==> src/rtl/alu_result_fifo.sv <==
// First-word-fall-through FIFO for ALU {result, status} words with sticky overflow and a saturating error counter.
// Define ALU_ERR_DROP_EN to count error-status pushes without storing them.
module alu_result_fifo #(
    parameter int M     = 4,
    parameter int DEPTH = 4,
    parameter int CNT_W = 8
) (
    input  logic             i_clk,
    input  logic             i_reset,
    input  logic             i_valid,
    input  logic [M-1:0]     i_result,
    input  logic [3:0]       i_status,
    output logic             o_in_ready,
    output logic             o_valid,
    input  logic             i_ready,
    output logic [M-1:0]     o_result,
    output logic [3:0]       o_status,
    output logic             o_empty,
    output logic             o_full,
    output logic             o_overflow,
    output logic [CNT_W-1:0] o_err_count
);

    localparam int AW = $clog2(DEPTH);
    localparam int CW = AW + 1;
    localparam logic [CW-1:0] FULL_CNT = CW'(DEPTH);

    logic [M+3:0]  mem [DEPTH];
    logic [AW-1:0] wr_ptr;
    logic [AW-1:0] rd_ptr;
    logic [CW-1:0] count;
    logic [M+3:0]  head;
    logic          push;
    logic          pop;
    logic          wr_en;

    assign o_empty    = (count == '0);
    assign o_full     = (count == FULL_CNT);
    assign o_in_ready = !o_full;
    assign o_valid    = !o_empty;

    assign push = i_valid && o_in_ready;
    assign pop  = o_valid && i_ready;

`ifdef ALU_ERR_DROP_EN
    assign wr_en = push && !i_status[3];
`else
    assign wr_en = push;
`endif

    // Head is read straight from storage and forced to zero while empty.
    assign head     = mem[rd_ptr];
    assign o_result = o_empty ? '0 : head[M+3:4];
    assign o_status = o_empty ? '0 : head[3:0];

    always_ff @(posedge i_clk) begin
        if (wr_en) begin
            mem[wr_ptr] <= {i_result, i_status};
        end
    end

    always_ff @(posedge i_clk or negedge i_reset) begin
        if (!i_reset) begin
            wr_ptr <= '0;
            rd_ptr <= '0;
            count  <= '0;
        end else begin
            if (wr_en) begin
                wr_ptr <= wr_ptr + AW'(1);
            end
            if (pop) begin
                rd_ptr <= rd_ptr + AW'(1);
            end
            case ({wr_en, pop})
                2'b10:   count <= count + CW'(1);
                2'b01:   count <= count - CW'(1);
                default: count <= count;
            endcase
        end
    end

    // Errors are counted on the accepted handshake, even when the entry itself is dropped.
    always_ff @(posedge i_clk or negedge i_reset) begin
        if (!i_reset) begin
            o_overflow  <= 1'b0;
            o_err_count <= '0;
        end else begin
            if (i_valid && o_full) begin
                o_overflow <= 1'b1;
            end
            if (push && i_status[3] && (o_err_count != '1)) begin
                o_err_count <= o_err_count + CNT_W'(1);
            end
        end
    end

endmodule

==> config.mk <==
export PLATFORM = asap7
export DESIGN_NAME = alu_result_fifo
export DESIGN_NICKNAME = d
export VERILOG_FILES = /design/src/rtl/alu_result_fifo.sv
export SDC_FILE = /design/constraint.sdc
export NUM_CORES = 1
export LEC_CHECK = 0
export BUFFER_PORTS_ARGS = -buffer_cell BUFx2_ASAP7_75t_R
export CAP_MARGIN = 20
export CORE_AREA = 1 1 10.4 7.8
export CORNER = TC
export CTS_BUF_LIST = BUFx2_ASAP7_75t_R
export CTS_CLUSTER_SIZE = 10
export DETAILED_ROUTE_END_ITERATION = 10
export DIE_AREA = 0 0 11.4 8.8
export PLACE_DENSITY_LB_ADDON = 0.15
export SLEW_MARGIN = 10
export SYNTH_ARGS = -nofsm -noshare
export SYNTH_HDL_FRONTEND = slang
export SYNTH_SLANG_ARGS = --single-unit
export TNS_END_PERCENT = 50
==> constraint.sdc <==
# times in ps, capacitances in fF
create_clock -name i_clk -period 270 [get_ports i_clk]
set_input_delay 27 -clock i_clk [delete_from_list [all_inputs] [get_ports i_clk]]
set_output_delay 27 -clock i_clk [all_outputs]
set_load 0.5 [all_outputs]
==> impl_metrics.json <==
{
  "synth_cells": 258,
  "route.vias.total": 2462,
  "setup_ws_ps": -16.0,
  "drt-total-wl_um": 635,
  "synthFlopType": "DFFHQNx1",
  "p_per_area_mw_per_mm2": 28800,
  "cpPeakStageDelay_ps": 67,
  "violations": "setup timing",
  "grt_pass1_wl_mm": 1.02,
  "cp-end-kind": "output port",
  "grt_setup_unrepaired": "yes",
  "fmax_mhz": 3500,
  "intPower_w": 0.000741,
  "die-height_um": 8.80,
  "place_congestion": 0.552,
  "dp_hpwl_um": 428,
  "peakVddDrop_uv": 7380,
  "syn_avg_cell_area_um2": 0.134,
  "io_pins": 33,
  "seqCellArea_um2": 15.4,
  "firstDrtPassIters": 4,
  "grt_usage": 0.0802,
  "period_needed_ps": 286,
  "drtIter0Drc": 49,
  "ant_nets": 0,
  "crit_type": "flip-flop to output port",
  "synth_warnings": 1,
  "drc": 0,
  "cp-start-kind": "flip-flop",
  "port_buffers": 32,
  "final-setup-viol-count": 8,
  "combPwrFrac": 0.524,
  "grt-ovfl-total": 0,
  "fillCellCount": 342,
  "hold_start": "i_status[2]",
  "clk_path_buf_depth": 2,
  "fp.dieW_um": 11.4,
  "final-hold-violation-count": 0,
  "antenna_cells": 0,
  "clock_latency_ps": 58,
  "cts_buffers": 5,
  "core_um2": 60.5,
  "seqPwrFrac": 0.394,
  "fin_skew_ps": 6.39,
  "nets": 334,
  "routed_via_density": 6.64,
  "clock_sinks": 48,
  "grt_max_degree": 17,
  "synthArstFlopShare": 0.333,
  "fin_cells": 371,
  "rrSetupSlack_ps": 22,
  "max-cap-violations": 0,
  "tightest_slew_ps": 82.2,
  "path_clk_slew_ps": 47,
  "period_share": 1.06,
  "dp_cells": 348,
  "status": "finished with violations",
  "cts_tree": "done",
  "p_sw_w": 0.000420,
  "htreeDepth": 2,
  "drive_gt1_frac": 0.353,
  "synth-seq-cells": 48,
  "power_leakage_nw": 30.3,
  "grt_pass1_vias": 2134,
  "crit_buf_inv": 3,
  "start_util": 0.573,
  "total_power_w": 0.00116,
  "drv_slew": 0,
  "cp_data_arrival_time_ps": 259,
  "slew-limit-headroom": 0.743,
  "crit_required_ps": 243,
  "area_growth_pct": 16.1,
  "switching_share": 0.362,
  "synth-seq-area-share": 0.444,
  "clkPwrFrac": 0.082,
  "crit_family": "flip-flops",
  "wl_per_cell_um": 1.71,
  "root_buffer": "BUFx2",
  "r2r-start": "count[0]",
  "ys_types": 26,
  "row_count": 24,
  "multi_input_area_um2": 16.0,
  "dieArea_um2": 100,
  "cp-startpoint": "rd_ptr[0]",
  "worstPathCellList": "BUFx6f, BUFx12f, NAND2x1, OA211x2, OA21x2, BUFx2",
  "hold_path_class": "primary input to flip-flop",
  "path_max_fanout": 9,
  "syn-cell-area_um2": 34.7,
  "slowest_stage": "DFFASRHQNx1"
}
==> logic make-up after synthesis <==
group	synth area share
other	0.00126
AOI/OAI and AO/OA	0.212
xor gates and xnor gates	0.0471
buffers and inverters	0.0945
DFF	0.444
and+or+nand+nor	0.202
==> worst register-to-register path: cells and delay by family (launching register included) <==
| kind | cells | stage delay, ps |
|---|---|---|
| AO/OA/AOI/OAI | 1 | 47 |
| XOR/XNOR | 1 | 22 |
| AND/OR/NAND/NOR | 2 | 76 |
| flip-flops | 1 | 86 |
==> metal layers <==
metal	up-vias	wire, um	GRT usage
M2	1290	251	0.204
M5	0	22	0.0241
M7	-	0	0
M3	179	290	0.142
M6	0	0	0
M4	29	71	0.0216
M1	964	-	-
==> cell usage after synthesis (2+ instances only) <==
cell type / instances / area, um^2
INVx1: 35 / 1.53
AND3x1: 20 / 1.75
NOR2x1: 21 / 1.84
XNOR2x1: 2 / 0.350
BUFx3: 2 / 0.175
DFFHQNx1: 32 / 9.33
OR3x1: 6 / 0.525
OA211x2: 22 / 2.57
NAND2x2: 3 / 0.437
BUFx6f: 6 / 0.875
XNOR2x2: 8 / 1.28
NAND3x1: 2 / 0.321
AOI21x1: 4 / 0.467
BUFx2: 4 / 0.292
BUFx4f: 3 / 0.350
DFFASRHQNx1: 16 / 6.07
AND2x2: 2 / 0.175
AO21x1: 34 / 2.97
NAND2x1: 17 / 1.49
OA21x2: 12 / 1.22
OR5x1: 2 / 0.233
==> path summary, 6_finish.rpt <==
| path | end | cells after the start |
|---|---|---|
| max | o_result[2] | 6 |
| min | mem[3][2] | 3 |
| max reg2reg | o_err_count[4] | 4 |
| min reg2reg | mem[2][0] | 2 |
| max in group asynchronous | o_err_count[7] | 4 |
| min in group asynchronous | wr_ptr[1] | 4 |
==> power groups by stage <==
stage                     clock (W)  combinational (W)  sequential (W)
after floorplan                   0           0.000482        0.000461
after global placement            0           0.000571        0.000468
after detailed placement          0           0.000576        0.000469
after CTS                 0.0000959           0.000607        0.000458
after global routing       0.000101           0.000639        0.000464
final                     0.0000952           0.000608        0.000457
==> through the flow <==
step                worst slack, ps  TNS [ps]  instance area (um^2)   util  hold slack (ps)
detailed placement             25.8         0                  38.3  0.632             38.1
global route                  -23.0      -187                  40.3  0.666            0.427
floorplan                      27.9         0                  35.4      -             5.84
global placement               28.9         0                  38.3  0.632             38.1
CTS                           -13.3      -102                  40.3  0.665             2.49
finish                        -16.0      -120                  40.3  0.666             2.32
==> layout by cell type (no fill, tap or decap), types with 3 or more instances in the layout <==
master        n
BUFx3         9
INVx1        35
AO21x1       34
AND3x1       20
NOR2x1       21
NAND2x2       3
TIEHIx1      16
BUFx2        49
DFFHQNx1     32
AOI21x1       4
NAND2x1      17
DFFASRHQNx1  16
OA211x2      22
OR3x1         6
OA21x2       12
XNOR2x2       8
==> state kept, by name, summed over array words and instances, names as in the netlist <==
name and flops:
mem 32, wr_ptr 2, count 3, o_err_count 8, o_overflow 1, rd_ptr 2
==> repair_timing <==
item | 4_1_cts | 5_1_grt
hold buffers | 12 | 0
setup buffers | 1 | 0
hold endpoints to repair | 42 | 0
setup endpoints to repair | 8 | 10
resized for setup | 8 | 2
gates cloned | 2 | 0
==> area by class of cell <==
type	instances	share of cell area
tie	16	0.0174
clock inverter	3	0.00579
sequential	48	0.382
tap	48	0.0347
multi-input combinational	158	0.397
clock buffer	5	0.00904
inverter	36	0.0409
timing repair buffer	56	0.112
timing repair inverter	1	0.00145
No activity file was read; power rests on OpenSTA's default activity.
